==> config.mk <==
export PLATFORM = ihp-sg13g2
export DESIGN_NAME = alu_result_uart_tx_flat
export DESIGN_NICKNAME = d
export VERILOG_FILES = /design/src/rtl/alu_io_pkg.sv /design/src/rtl/alu_result_uart_tx_if.sv /design/src/rtl/uart_tx_byte.sv /design/src/rtl/alu_result_uart_tx.sv /design/src/flat_wrapper.sv
export SDC_FILE = /design/constraint.sdc
export NUM_CORES = 1
export LEC_CHECK = 0
export BUFFER_PORTS_ARGS = -buffer_cell sg13g2_buf_2
export CORE_ASPECT_RATIO = 1.1
export CORE_MARGIN = 22
export CORE_UTILIZATION = 46
export CTS_BUF_LIST = sg13g2_buf_16
export CTS_CLUSTER_DIAMETER = 100
export DETAILED_ROUTE_END_ITERATION = 16
export PLACE_DENSITY = 0.67
export RECOVER_POWER = 25
export SLEW_MARGIN = 10
export SYNTH_ARGS = -nofsm -noshare
export SYNTH_HDL_FRONTEND = slang
export SYNTH_SLANG_ARGS = --single-unit
==> constraint.sdc <==
create_clock -name clk_F -period 2.1 [get_ports clk_F]
set_clock_uncertainty 0.05 [all_clocks]
set_input_delay 0.21 -clock clk_F [delete_from_list [all_inputs] [get_ports clk_F]]
set_output_delay 0.21 -clock clk_F [all_outputs]
set_load 0.01 [all_outputs]
==> src/rtl/alu_io_pkg.sv <==
// Shared types and constants for the ALU result UART transmitter.
package alu_io_pkg;

  typedef enum logic [1:0] {
    IDLE      = 2'd0,
    START_BIT = 2'd1,
    DATA_BIT  = 2'd2,
    STOP_BIT  = 2'd3
  } tx_state_e;

  localparam logic [7:0] DEFAULT_HEADER = 8'hA5;
  localparam int         FRAME_BYTES    = 6;
  localparam logic [2:0] LAST_BYTE_IDX  = 3'(FRAME_BYTES - 1);

  // Byte idx of a frame: 0 is the header, 1..5 come from the 40-bit shadow, MSB first.
  function automatic logic [7:0] frame_byte(input logic [39:0] shadow,
                                            input logic [2:0]  idx,
                                            input logic [7:0]  header);
    logic [7:0] b;
    case (idx)
      3'd1:    b = shadow[39:32];
      3'd2:    b = shadow[31:24];
      3'd3:    b = shadow[23:16];
      3'd4:    b = shadow[15:8];
      3'd5:    b = shadow[7:0];
      default: b = header;
    endcase
    return b;
  endfunction

endpackage

==> src/rtl/alu_result_uart_tx_if.sv <==
// Request/status bundle between the ALU result registers and the UART transmitter.
interface alu_result_uart_tx_if;
  logic        start;
  logic [31:0] data;
  logic [3:0]  flags;
  logic        busy;
  logic        done;
  logic        txd;

  modport master (output start, output data, output flags,
                  input  busy,  input  done, input  txd);

  modport slave  (input  start, input  data, input  flags,
                  output busy,  output done, output txd);
endinterface

==> src/rtl/uart_tx_byte.sv <==
// 8N1 byte serializer. Owns the baud counter, bit shifting and the txd flop.
// tx_ready is also high in the last cycle of a stop bit, so a byte offered
// then starts immediately with no idle gap on the line.
//
// state     | meaning
// IDLE      | line high, waiting for tx_valid
// START_BIT | driving the start bit (0)
// DATA_BIT  | driving data bit bit_q, LSB first
// STOP_BIT  | driving the stop bit (1)
module uart_tx_byte
  import alu_io_pkg::*;
#(
  parameter int CLKS_PER_BIT = 434
) (
  input  logic       clk,
  input  logic       rst_n,
  input  logic       tx_valid,
  input  logic [7:0] tx_byte,
  output logic       tx_ready,
  output logic       txd
);

  localparam int BW = $clog2(CLKS_PER_BIT);
  localparam logic [BW-1:0] BAUD_LAST = BW'(CLKS_PER_BIT - 1);

  tx_state_e   state_q, state_d;
  logic [BW-1:0] baud_q, baud_d;
  logic [2:0]  bit_q, bit_d;
  logic [7:0]  shift_q, shift_d;
  logic        txd_q, txd_d;
  logic        baud_last;

  assign baud_last = (baud_q == BAUD_LAST);
  assign tx_ready  = (state_q == IDLE) || ((state_q == STOP_BIT) && baud_last);
  assign txd       = txd_q;

  // State and datapath registers; txd resets high so the line idles immediately.
  always_ff @(posedge clk or negedge rst_n) begin
    if (!rst_n) begin
      state_q <= IDLE;
      baud_q  <= '0;
      bit_q   <= '0;
      shift_q <= '0;
      txd_q   <= 1'b1;
    end else begin
      state_q <= state_d;
      baud_q  <= baud_d;
      bit_q   <= bit_d;
      shift_q <= shift_d;
      txd_q   <= txd_d;
    end
  end

  // Next-state: advance one bit per baud wrap; load a new byte whenever ready and offered.
  always_comb begin
    state_d = state_q;
    baud_d  = (state_q == IDLE) ? '0 : (baud_last ? '0 : baud_q + 1'b1);
    bit_d   = bit_q;
    shift_d = shift_q;
    txd_d   = txd_q;

    case (state_q)
      START_BIT: begin
        if (baud_last) begin
          state_d = DATA_BIT;
          bit_d   = 3'd0;
          txd_d   = shift_q[0];
          shift_d = shift_q >> 1;
        end
      end
      DATA_BIT: begin
        if (baud_last) begin
          if (bit_q == 3'd7) begin
            state_d = STOP_BIT;
            txd_d   = 1'b1;
          end else begin
            bit_d   = bit_q + 3'd1;
            txd_d   = shift_q[0];
            shift_d = shift_q >> 1;
          end
        end
      end
      STOP_BIT: begin
        if (baud_last) begin
          state_d = IDLE;
          txd_d   = 1'b1;
        end
      end
      default: begin
        txd_d = 1'b1;
      end
    endcase

    if (tx_valid && tx_ready) begin
      state_d = START_BIT;
      baud_d  = '0;
      bit_d   = 3'd0;
      shift_d = tx_byte;
      txd_d   = 1'b0;
    end
  end

endmodule

==> src/rtl/alu_result_uart_tx.sv <==
// Snapshots the ALU result and flags on start and sends them as one 6-byte
// UART frame: header, result MSB first, then {0000, ZF, CF, OF, SF}.
module alu_result_uart_tx
  import alu_io_pkg::*;
#(
  parameter int         CLKS_PER_BIT = 434,
  parameter logic [7:0] HEADER       = DEFAULT_HEADER
) (
  input  logic                 clk_F,
  input  logic                 rst_n,
  alu_result_uart_tx_if.slave  bus
);

  logic        busy_q, busy_d;
  logic        done_q, done_d;
  logic [2:0]  byte_idx_q, byte_idx_d;
  logic [39:0] shadow_q, shadow_d;

  logic        accept;
  logic        tx_valid;
  logic        tx_ready;
  logic [7:0]  tx_byte;
  logic        txd;

  // The header goes out on the accept edge itself, so it comes straight from
  // the parameter rather than from the shadow that is being loaded.
  assign accept   = !busy_q && bus.start;
  assign tx_valid = accept || (busy_q && (byte_idx_q != LAST_BYTE_IDX));
  assign tx_byte  = busy_q ? frame_byte(shadow_q, byte_idx_q + 3'd1, HEADER) : HEADER;

  uart_tx_byte #(
    .CLKS_PER_BIT(CLKS_PER_BIT)
  ) u_tx_byte (
    .clk      (clk_F),
    .rst_n    (rst_n),
    .tx_valid (tx_valid),
    .tx_byte  (tx_byte),
    .tx_ready (tx_ready),
    .txd      (txd)
  );

  // Frame sequencing registers.
  always_ff @(posedge clk_F or negedge rst_n) begin
    if (!rst_n) begin
      busy_q     <= 1'b0;
      done_q     <= 1'b0;
      byte_idx_q <= '0;
      shadow_q   <= '0;
    end else begin
      busy_q     <= busy_d;
      done_q     <= done_d;
      byte_idx_q <= byte_idx_d;
      shadow_q   <= shadow_d;
    end
  end

  // Capture on accept; step the byte index at each stop-bit end; finish after the last byte.
  always_comb begin
    busy_d     = busy_q;
    done_d     = 1'b0;
    byte_idx_d = byte_idx_q;
    shadow_d   = shadow_q;

    if (accept) begin
      busy_d     = 1'b1;
      byte_idx_d = 3'd0;
      shadow_d   = {bus.data, 4'b0000, bus.flags};
    end else if (busy_q && tx_ready) begin
      if (byte_idx_q == LAST_BYTE_IDX) begin
        busy_d = 1'b0;
        done_d = 1'b1;
      end else begin
        byte_idx_d = byte_idx_q + 3'd1;
      end
    end
  end

  assign bus.busy = busy_q;
  assign bus.done = done_q;
  assign bus.txd  = txd;

endmodule
==> src/flat_wrapper.sv <==
// flat-port wrapper written by rule: the top's interface ports become plain ports
module alu_result_uart_tx_flat import alu_io_pkg::*;
#(
  parameter int         CLKS_PER_BIT = 434,
  parameter logic [7:0] HEADER       = DEFAULT_HEADER
)
  (clk_F, rst_n, bus_start, bus_data, bus_flags, bus_busy, bus_done, bus_txd);
  alu_result_uart_tx_if bus_i ();
  input  logic clk_F;
  input  logic rst_n;
  input wire logic [$bits(bus_i.start)-1:0] bus_start;
  input wire logic [$bits(bus_i.data)-1:0] bus_data;
  input wire logic [$bits(bus_i.flags)-1:0] bus_flags;
  output wire logic [$bits(bus_i.busy)-1:0] bus_busy;
  output wire logic [$bits(bus_i.done)-1:0] bus_done;
  output wire logic [$bits(bus_i.txd)-1:0] bus_txd;
  assign bus_i.start = bus_start;
  assign bus_i.data = bus_data;
  assign bus_i.flags = bus_flags;
  assign bus_busy = bus_i.busy;
  assign bus_done = bus_i.done;
  assign bus_txd = bus_i.txd;
  alu_result_uart_tx #(.CLKS_PER_BIT(CLKS_PER_BIT), .HEADER(HEADER)) u_core (.clk_F(clk_F), .rst_n(rst_n), .bus(bus_i));
endmodule
==> results.toml, run 1 <==
[outcome]
status = "finished with violations"
violations = "max-fanout violations"

[placement]
port_buffers = 41
finalWeightedCongestion = 0.5076
dp_hpwl_mm = 7.165

[worst_setup_path]
crit_fanout = 8
required_ns = 2.14
r2r_cells = 5
timing.reg2reg.setup_slack_ns = 0.63
critPathLaunchType = "register"
worstSetupEndpointType = "register"
crit_type = "register to register"
crit_arrival_ns = 1.51

[routing]
wl_metal4_um = 111
ant_nets = 0
routed_wl_mm = 9.355
drtPass1Iterations = 6
viasPerCell = 6.219
wl_metal2_mm = 5.050
drc = 0
wl_metal3_mm = 4.191
routed.top_layer = "Metal5"
initialDrtViolationCount = 116
vias = 2189
routedWlPerCell_um = 26.58

[power]
ir_drop_uv = 4973
p_per_area_mw_per_mm2 = 505.0
p_leak_nw = 367.8
p_total_mw = 3.500

[floorplan]
rows = 30
fp.dieW_um = 150.6
ios = 42
tap_cells = 0
initial_utilization_pct = 47.75
core_area_mm2 = 0.01203
die_area_mm2 = 0.02427
die_h_um = 161.2

[yosys]
ys_seq_elements = 64
synth_top_cell_area_share_pct = 54.58
synth_flop_cell = "dfrbpq_1"
yosysSeqAreaShare_pct = 54.58
avgSynthCellArea_um2 = 20.52
ys_top_cells_by_area = "dfrbpq_1, mux2_1, o21ai_1"
syn_nets = 319
synth_cell_types = 32
synth_area_mm2 = 0.005744
syn_inst = 280
yosysWarnings = 1
synth_top_area_cell = "dfrbpq_1"

[timing]
hold_viol = 0
setup_viol = 0
finalCriticalPeriod_ns = 1.466
rsz0062_at_grt = "no"
finalSetupTns_ns = 0
tightest_slew_ns = 0.3335
post-route-period-util_pct = 69.82
drv_slew = 0
slew_headroom_pct = 86.70
fmax_mhz = 682.1
worst_hold_slack_ns = 0.1370
drv_fanout = 1

[final_layout]
n_fill_cell = 634
syn_to_final_growth_pct = 20.66
antennaDiodeCount = 0
nets = 393
utilization_pct = 57.62
drive_gt1_share_pct = 17.05

[clock_tree]
cts_buffers = 17
root_buffer = "buf_16"
cts_tree = "built"
cts_buffer_depth = 2
path_clk_slew_ns = 0.02
htreeDepth = 4
cts_hold_buffers = 0
clkLatencyLatePin_ns = 0.21
cts_resized = 0
cts.sinks = 64
post-cts-setup-buffers = 0

[global_routing]
grt.overflow.total = 0
grt_antenna_before_repair = 0
grt_start_max_net_pins = 17
grt_pass1_wl_mm = 15.10
grt_pass1_vias = 2342
grt_use_total_pct = 5.693

[hold_path]
hold_depth = 2
hold_class = "primary input to register"

[job]
cap_violations = 0
==> path summary, 6_finish.rpt <==
kind / start / to
setup / recovery: u_core.u_tx_byte.baud_q[0] / u_core.u_tx_byte.shift_q[2]
hold / removal: bus_data[30] / u_core.shadow_q[38]
setup reg to reg: u_core.u_tx_byte.baud_q[0] / u_core.u_tx_byte.shift_q[2]
hold reg to reg: u_core.u_tx_byte.txd / u_core.u_tx_byte.txd
max in group asynchronous: rst_n / u_core.shadow_q[28]
min in group asynchronous: rst_n / u_core.u_tx_byte.shift_q[7]
==> synth_stat cells (all sizes together) (4+ instances only) <==
master,n
xor2,4
or2,5
inv,11
nor2b,7
mux2,52
buf,15
a22oi,5
nor2,22
a21o,7
and2,6
o21ai,17
nand4,4
nand3,12
dfrbpq,64
nand3b,5
nand2b,7
nor4,4
nand2,13
xnor2,5
a21oi,6
==> power breakdown <==
group	switching, mW	total, mW	internal (mW)
logic	0.0701	0.171	0.101
clock network	0.419	1.58	1.16
registers	0.0301	1.75	1.72
total	0.519	3.50	2.98
==> cells by family after synthesis <==
logic type      count (synthesis)  share of synthesized area (%)
mux                            55                          18.42
compound gates                 36                          6.377
flops                          64                          54.58
simple gates                   90                          14.34
buf+inv                        26                          4.012
xor+xnor                        9                          2.274
==> sequential cells by signal (all words and copies together), names as in the netlist <==
name                      flops
u_core.u_tx_byte.baud_q       9
u_core.u_tx_byte.bit_q        3
u_core.u_tx_byte.state_q      2
u_core.bus.busy               1
u_core.shadow_q              36
u_core.byte_idx_q             3
u_core.bus.done               1
u_core.u_tx_byte.shift_q      8
u_core.u_tx_byte.txd          1
==> worst max-delay path, cell delays in order, from the launching register on <==
cell and delay [ns]:
dfrbpq_1 0.23, nand2_1 0.09, nor4_2 0.30, a21o_1 0.31, nand2_2 0.20, mux2_1 0.18
==> routing by layer <==
metal / GRT usage (%) / up-vias
Metal1: - / 1184
Metal2: 14.16 / 969
Metal3: 9.131 / 34
Metal4: 0 / 2
Metal5: 0 / -
==> layout make-up <==
cell class	instances	area, um2	share of cell area, %
flip-flops and latches	64	3135	45.24
multi-input cells	190	2379	34.32
clock buffers	17	771.1	11.13
repair buffers	70	586.1	8.455
inverters	11	59.88	0.8639
==> cells in the final DEF (no fill, tap or decap) <==
cell / netlist / final
a21o_1: 7 / 7
a21oi_1: 6 / 6
a221oi_1: 1 / 1
a22oi_1: 5 / 5
and2_1: 6 / 6
and3_1: 1 / 1
and4_1: 1 / 1
buf_1: 9 / 30
buf_16: 1 / 17
buf_2: 4 / 39
buf_4: 0 / 1
dfrbpq_1: 64 / 64
inv_1: 11 / 11
mux2_1: 52 / 52
mux4_1: 3 / 3
nand2_1: 12 / 12
nand2_2: 1 / 1
nand2b_1: 7 / 7
nand3_1: 12 / 12
nand3b_1: 5 / 5
nand4_1: 4 / 4
nor2_1: 21 / 21
nor2_2: 1 / 1
nor2b_1: 7 / 7
nor3_1: 1 / 1
nor4_1: 3 / 3
nor4_2: 1 / 1
o21ai_1: 17 / 17
or2_1: 5 / 5
or4_1: 2 / 2
xnor2_1: 5 / 5
xor2_1: 4 / 4
==> per-stage QoR <==
| step | instances | setup slack, ns | instance area [um2] |
|---|---|---|---|
| 6_report | 352 | 0.6339 | 6931 |
| 5_1_grt | 352 | 0.5124 | 6931 |
| 4_1_cts | 352 | 0.6281 | 6935 |
| 3_5_place_dp | 335 | 0.6436 | 6164 |
| 3_3_place_gp | 335 | 0.6930 | 6164 |
| 2_1_floorplan | 280 | 0.8819 | 5744 |
No activity file was read; power rests on OpenSTA's default activity.
==> run 2, diff against run 1 <==
--- a/config.mk
+++ b/config.mk
@@ -5,6 +5,7 @@
 export SDC_FILE = /design/constraint.sdc
 export NUM_CORES = 1
 export LEC_CHECK = 0
+export ABC_AREA = 1
 export BUFFER_PORTS_ARGS = -buffer_cell sg13g2_buf_2
 export CORE_ASPECT_RATIO = 1.1
 export CORE_MARGIN = 22
@@ -12,7 +13,7 @@
 export CTS_BUF_LIST = sg13g2_buf_16
 export CTS_CLUSTER_DIAMETER = 100
 export DETAILED_ROUTE_END_ITERATION = 16
-export PLACE_DENSITY = 0.67
+export PLACE_DENSITY = 0.68
 export RECOVER_POWER = 25
 export SLEW_MARGIN = 10
 export SYNTH_ARGS = -nofsm -noshare
==> constraint.sdc (replaced) <==
create_clock -name clk_F -period 1.38 [get_ports clk_F]
set_clock_uncertainty 0.05 [all_clocks]
set_input_delay 0.138 -clock clk_F [delete_from_list [all_inputs] [get_ports clk_F]]
set_output_delay 0.138 -clock clk_F [all_outputs]
set_load 0.01 [all_outputs]
==> run 2 against run 1 <==
  * The run still ends with max-fanout violations unresolved
  * Sequential power rose by 44%
  * Cell count rose by 9.4%
  * Die area shrank 3.0%
  * Via count up 4.3%
  * Global-route usage up 0.15 points
  * Routed wire length rose by 2.2%
  * Power up 44%
  * Synthesized cell count is 6.8% higher
  * Sequential cell count unchanged
  * Design area is 1.5% lower
==> results.toml, run 2 <==
[yosys]
synth_top_cell_area_share_pct = 57.00
syn_inst = 299
synth_area_mm2 = 0.005501
yosys-top-cells-count = "dfrbpq_1, nand2_1, mux2_1, nand3_1, inv_1"
yosysSeqAreaShare_pct = 57.00
synth_top_area_cell = "dfrbpq_1"
yosysMostFrequentCell = "dfrbpq_1"
synth_flop_cell = "dfrbpq_1"
synth_cell_types = 27
ys_seq_elements = 64
avgSynthCellArea_um2 = 18.40
syn_nets = 338
yosysWarnings = 1
ys_top_cells_by_area = "dfrbpq_1, mux2_1, nand2_1"

[final_layout]
largest_reg_flops = 36
n_fill_cell = 611
final_cell_mix = "dfrbpq_1, nand2_1, buf_2"
drive_gt1_share_pct = 22.60
layout_commonest_cell = "dfrbpq_1"
regMostFlops = "u_core.shadow_q"
top_regs = "u_core.shadow_q x36, u_core.u_tx_byte.baud_q x9, u_core.u_tx_byte.shift_q x8"
antennaDiodeCount = 0
utilization_pct = 57.80
syn_to_final_growth_pct = 24.11
nets = 426

[timing]
fmax_mhz = 810.2
fin_ws_ns = 0.1457
tightest_slew_ns = 0.2454
hold_viol = 0
rsz0062_at_grt = "no"
finalSetupTns_ns = 0
drv_fanout = 1
finalCriticalPeriod_ns = 1.234
setup_viol = 0
post-route-period-util_pct = 89.44
slew_headroom_pct = 90.21
drv_slew = 0

[power]
p_seq_share_pct = 50.0
p_per_area_mw_per_mm2 = 738.9
clkPwrFrac_pct = 47.8
power_switching_share_pct = 14.06
combPwrFrac_pct = 2.2
internal_power_mw = 4.335
p_leak_nw = 362.8
ir_drop_uv = 10230
p_switching_mw = 0.7092
p_total_mw = 5.045

[placement]
dp_slack_ns = 0.06239
dp_hpwl_mm = 7.255
port_buffers = 41
finalWeightedCongestion = 0.5227

[worst_setup_path]
crit_fanout = 6
startpoint = "u_core.u_tx_byte.baud_q[4]"
crit_type = "register to register"
critPathLaunchType = "register"
timing.rr.start = "u_core.u_tx_byte.baud_q[4]"
critical_path.cell_chain = "nand2_2, nor2_1, nand3_1, nand2_2, nand4_1, nand2_2, nor2b_2, buf_2, nand2_1, nand2_1"
crit_slowest_cell = "dfrbpq_1"
cpMostUsedCell = "nand2_2"
cpPeakStageDelay_ns = 0.22
path_buf_inv = 1
critPathTopFamily = "simple AND/OR/NAND/NOR gates"
crit_arrival_ns = 1.27
required_ns = 1.42
worstSetupEndpointType = "register"

[routing]
initialDrtViolationCount = 72
viasPerCell = 5.930
vias = 2283
wl_metal3_mm = 4.194
drc = 0
routedWlPerCell_um = 24.84
drtPass1Iterations = 4
ant_nets = 0
wl_metal2_mm = 5.177
routed_wl_mm = 9.565
wl_metal4_um = 193

[floorplan]
die_area_mm2 = 0.02353
ios = 42
initial_utilization_pct = 46.57
die_h_um = 158.7
fp.dieW_um = 148.3
core_area_mm2 = 0.01181
rows = 30
tap_cells = 0

[global_routing]
grt_antenna_before_repair = 0
grt_use_total_pct = 5.844
grt_pass1_vias = 2483
grt_start_max_net_pins = 17
grt_pass1_wl_mm = 15.36
grt.overflow.total = 0

[outcome]
violations = "max-fanout violations"
status = "finished with violations"

[clock_tree]
cts_buffer_depth = 2
path_clk_slew_ns = 0.02
cts_buffers = 17
cts_tree = "built"
htreeDepth = 4
clkLatencyLatePin_ns = 0.21
root_buffer = "buf_16"
cts.sinks = 64
cts_hold_buffers = 0

[job]
cap_violations = 0

[hold_path]
hp-start = "bus_data[16]"
hold_class = "primary input to register"
==> run 2: cell types whose count changed after synthesis, sizes merged, moves of 9 or more <==
cell   previous run  this run
mux2             52        36
nand3            12        21
inv              11        25
nand2            13        65
nor3              1        14
==> run 2: kinds of logic (layout without fill, tap and decap cells) <==
group	Yosys count	in the layout	share of synthesized area [%]
buffers and inverters	34	120	4.948
AOI/OAI and AO/OA	34	34	6.094
muxes	36	36	11.87
DFF	64	64	57.00
and+or+nand+nor	131	131	20.09
==> run 2: stage by stage <==
stage,hold WS [ns],instance area (um2),instances
final,0.06552,6828,385
after global routing,0.04292,6828,385
after CTS,0.04652,6793,382
after detailed placement,0.2353,6022,365
after global placement,0.2352,6022,365
after floorplan,0.1850,5501,299
==> run 2: cell type report <==
cell class,instances,area (um2),share of cell area (%)
timing repair buffer,78,671.3,9.833
clock buffer,17,771.1,11.29
inverter,25,148.8,2.179
sequential,64,3135,45.92
multi-input combinational,201,2101,30.77
==> run 2: layer usage <==
layer   vias up  share of wire (%)  global-route usage (%)
Metal1     1239                  -                       -
Metal2     1009                 54                   14.44
Metal3       35                 44                   9.457
Metal4        0                2.0                       0
Metal5        -                  0                       0
==> run 2: power groups by stage <==
| stage | Sequential (mW) | Clock (mW) | Combinational, mW |
|---|---|---|---|
| after floorplan | 2.53 | 0 | 0.0393 |
| after global placement | 2.54 | 0 | 0.111 |
| after detailed placement | 2.54 | 0 | 0.113 |
| after CTS | 2.52 | 2.44 | 0.114 |
| after global routing | 2.53 | 2.51 | 0.123 |
| final | 2.52 | 2.41 | 0.111 |
==> run 2: worst reg2reg max path, stage by stage, from the launching register on <==
cell and delay (ns):
dfrbpq_1 0.22, nand2_2 0.07, nor2_1 0.07, nand3_1 0.12
nand2_2 0.08, nand4_1 0.16, nand2_2 0.09, nor2b_2 0.05
buf_2 0.12, nand2_1 0.05, nand2_1 0.05
==> run 2: timing repair <==
item | in CTS | in global routing
resized for setup | 0 | 6
setup endpoints to repair | 0 | 12
setup buffers | 0 | 3
==> run 2: final timing paths <==
path | endpoint | slack (ns) | depth (start not counted)
worst max-delay path | u_core.u_tx_byte.shift_q[1] | 0.15 | 10
worst min-delay path | u_core.shadow_q[24] | 0.07 | 2
worst max register to register | u_core.u_tx_byte.shift_q[1] | 0.15 | 10
worst min register to register | u_core.u_tx_byte.shift_q[0] | 0.24 | 2
max in group asynchronous | u_core.shadow_q[25] | 0.57 | 3
min in group asynchronous | u_core.shadow_q[30] | 0.19 | 1
==> run 3, diff against run 2 <==
--- a/config.mk
+++ b/config.mk
@@ -10,7 +10,6 @@
 export CORE_ASPECT_RATIO = 1.1
 export CORE_MARGIN = 22
 export CORE_UTILIZATION = 46
-export CTS_BUF_LIST = sg13g2_buf_16
 export CTS_CLUSTER_DIAMETER = 100
 export DETAILED_ROUTE_END_ITERATION = 16
 export PLACE_DENSITY = 0.68
==> run 3 against run 2 <==
  * The flow still finishes with violations (max-fanout violations)
  * Count of clock-buffer cells in the layout stayed put
  * Sequential share of layout area shrank 1.5 points
  * Utilization rose by 1.9 points
  * Critical path depth did not move
  * Non-clock buffer count is 38 higher
  * Fmax down 1.9%
  * Worst hold slack improved by 0.18 ns
  * Critical endpoint is now u_core.u_tx_byte.shift_q[5]
  * Highest routed layer unchanged
  * Combinational power rose by 63%
  * Largest cell class unchanged
==> results.toml, run 3 (same netlist as run 2, synthesis figures left out) <==
[final_layout]
regMostFlops = "u_core.shadow_q"
top_regs = "u_core.shadow_q x36, u_core.u_tx_byte.baud_q x9, u_core.u_tx_byte.shift_q x8"
finalInstanceArea_mm2 = 0.007053
largest_reg_flops = 36
antennaDiodeCount = 0
syn_to_final_growth_pct = 28.20
drive_gt1_share_pct = 19.62
n_fill_cell = 601
final_cell_mix = "dfrbpq_1, nand2_1, buf_2"
layout_commonest_cell = "dfrbpq_1"
nets = 464

[timing]
drv_fanout = 1
slew_headroom_pct = 89.53
worst_hold_slack_ns = 0.2412
fmax_mhz = 794.7
setup_viol = 0
finalCriticalPeriod_ns = 1.258
post-route-period-util_pct = 91.18
finalSetupTns_ns = 0
rsz0062_at_grt = "yes"
drv_slew = 0
tightest_slew_ns = 0.2625
hold_viol = 0

[outcome]
violations = "max-fanout violations"
status = "finished with violations"

[worst_setup_path]
crit_fanout = 8
critPathLaunchType = "register"
crit_arrival_ns = 1.42
required_ns = 1.54
crit_type = "register to register"
worstSetupEndpointType = "register"

[floorplan]
rows = 30
die_h_um = 158.7
fp.dieW_um = 148.3
core_area_mm2 = 0.01181
die_area_mm2 = 0.02353
ios = 42
initial_utilization_pct = 46.57
tap_cells = 0

[power]
p_leak_nw = 350.8
ir_drop_uv = 10630
p_per_area_mw_per_mm2 = 577.1

[clock_tree]
path_clk_slew_ns = 0.03
cts_tree = "built"
htreeDepth = 4
clkLatencyLatePin_ns = 0.33
root_buffer = "buf_4"
cts_buffers = 17
cts_buffer_depth = 2
cts.sinks = 64

[global_routing]
grt_pass1_wl_mm = 16.82
grt_antenna_before_repair = 0
grt_pass1_vias = 2611
grt_use_total_pct = 6.472
grt.overflow.total = 0
grt_start_max_net_pins = 17

[routing]
wl_metal2_mm = 5.999
initialDrtViolationCount = 124
drc = 0
ant_nets = 0
vias = 2446
drtPass1Iterations = 4
routed_wl_mm = 10.54
routed.top_layer = "Metal4"
wl_metal4_um = 244
viasPerCell = 5.783
wl_metal3_mm = 4.300
routedWlPerCell_um = 24.93

[placement]
port_buffers = 41
finalWeightedCongestion = 0.5227
post_dp_cell_area_mm2 = 0.006022
dp_hpwl_mm = 7.255

[job]
cap_violations = 0

[hold_path]
hold_class = "register to register"
## run 3: path summary, 6_finish.rpt
check,to,cells past startpoint,start,slack (ns)
worst min register to register,u_core.u_tx_byte.shift_q[0],2,u_core.u_tx_byte.shift_q[0],0.24
worst max-delay path,u_core.u_tx_byte.shift_q[5],10,u_core.u_tx_byte.baud_q[4],0.12
worst min-delay path,u_core.u_tx_byte.shift_q[0],2,u_core.u_tx_byte.shift_q[0],0.24
min in group asynchronous,u_core.shadow_q[30],2,rst_n,0.46
worst max register to register,u_core.u_tx_byte.shift_q[5],10,u_core.u_tx_byte.baud_q[4],0.12
max in group asynchronous,u_core.shadow_q[25],4,rst_n,0.30
## run 3: layout make-up
type | count | area (um2) | share of cell area (%)
sequential | 64 | 3135 | 44.46
multi-input combinational | 201 | 2094 | 29.69
timing repair buffer | 116 | 1283 | 18.19
clock buffer | 17 | 391.9 | 5.557
inverter | 25 | 148.8 | 2.110
## run 3: per-stage QoR
step | std cells | setup WS, ns | util [%] | power (mW)
3_3_place_gp | 365 | 0.1557 | 50.98 | 2.649
3_5_place_dp | 365 | 0.06239 | 50.98 | 2.651
2_1_floorplan | 299 | 0.1741 | - | 2.570
4_1_cts | 420 | 0.06183 | 59.55 | 4.085
5_1_grt | 423 | -0.01252 | 59.71 | 4.182
6_report | 423 | 0.1217 | 59.71 | 4.070
## run 3: routing by layer
layer,vias to the layer above,GRT usage (%)
Metal3,42,9.683
Metal1,1318,-
Metal4,0,0
Metal2,1086,17.00
Metal5,-,0
## run 3: repair_timing
item,CTS,global route
setup buffers,0,3
hold buffers,38,0
endpoints found under the setup margin,0,12
endpoints found under the hold margin,38,0
resized for setup,0,2
## run 3: worst max-delay path, stage by stage (launching register included)
cell      delay (ns)
dfrbpq_1        0.22
nand2_2         0.06
nor2_1          0.07
nand3_1         0.12
nand2_2         0.08
nand4_1         0.15
buf_1           0.19
nand3_1         0.07
nand2_1         0.06
nand2_1         0.04
nand2_1         0.04
## run 3: power by group
| part | internal (mW) | switching [mW] | total (mW) |
|---|---|---|---|
| combinational | 0.119 | 0.0621 | 0.181 |
| sequential | 2.50 | 0.0211 | 2.52 |
| clock | 0.871 | 0.500 | 1.37 |
| total | 3.49 | 0.583 | 4.07 |
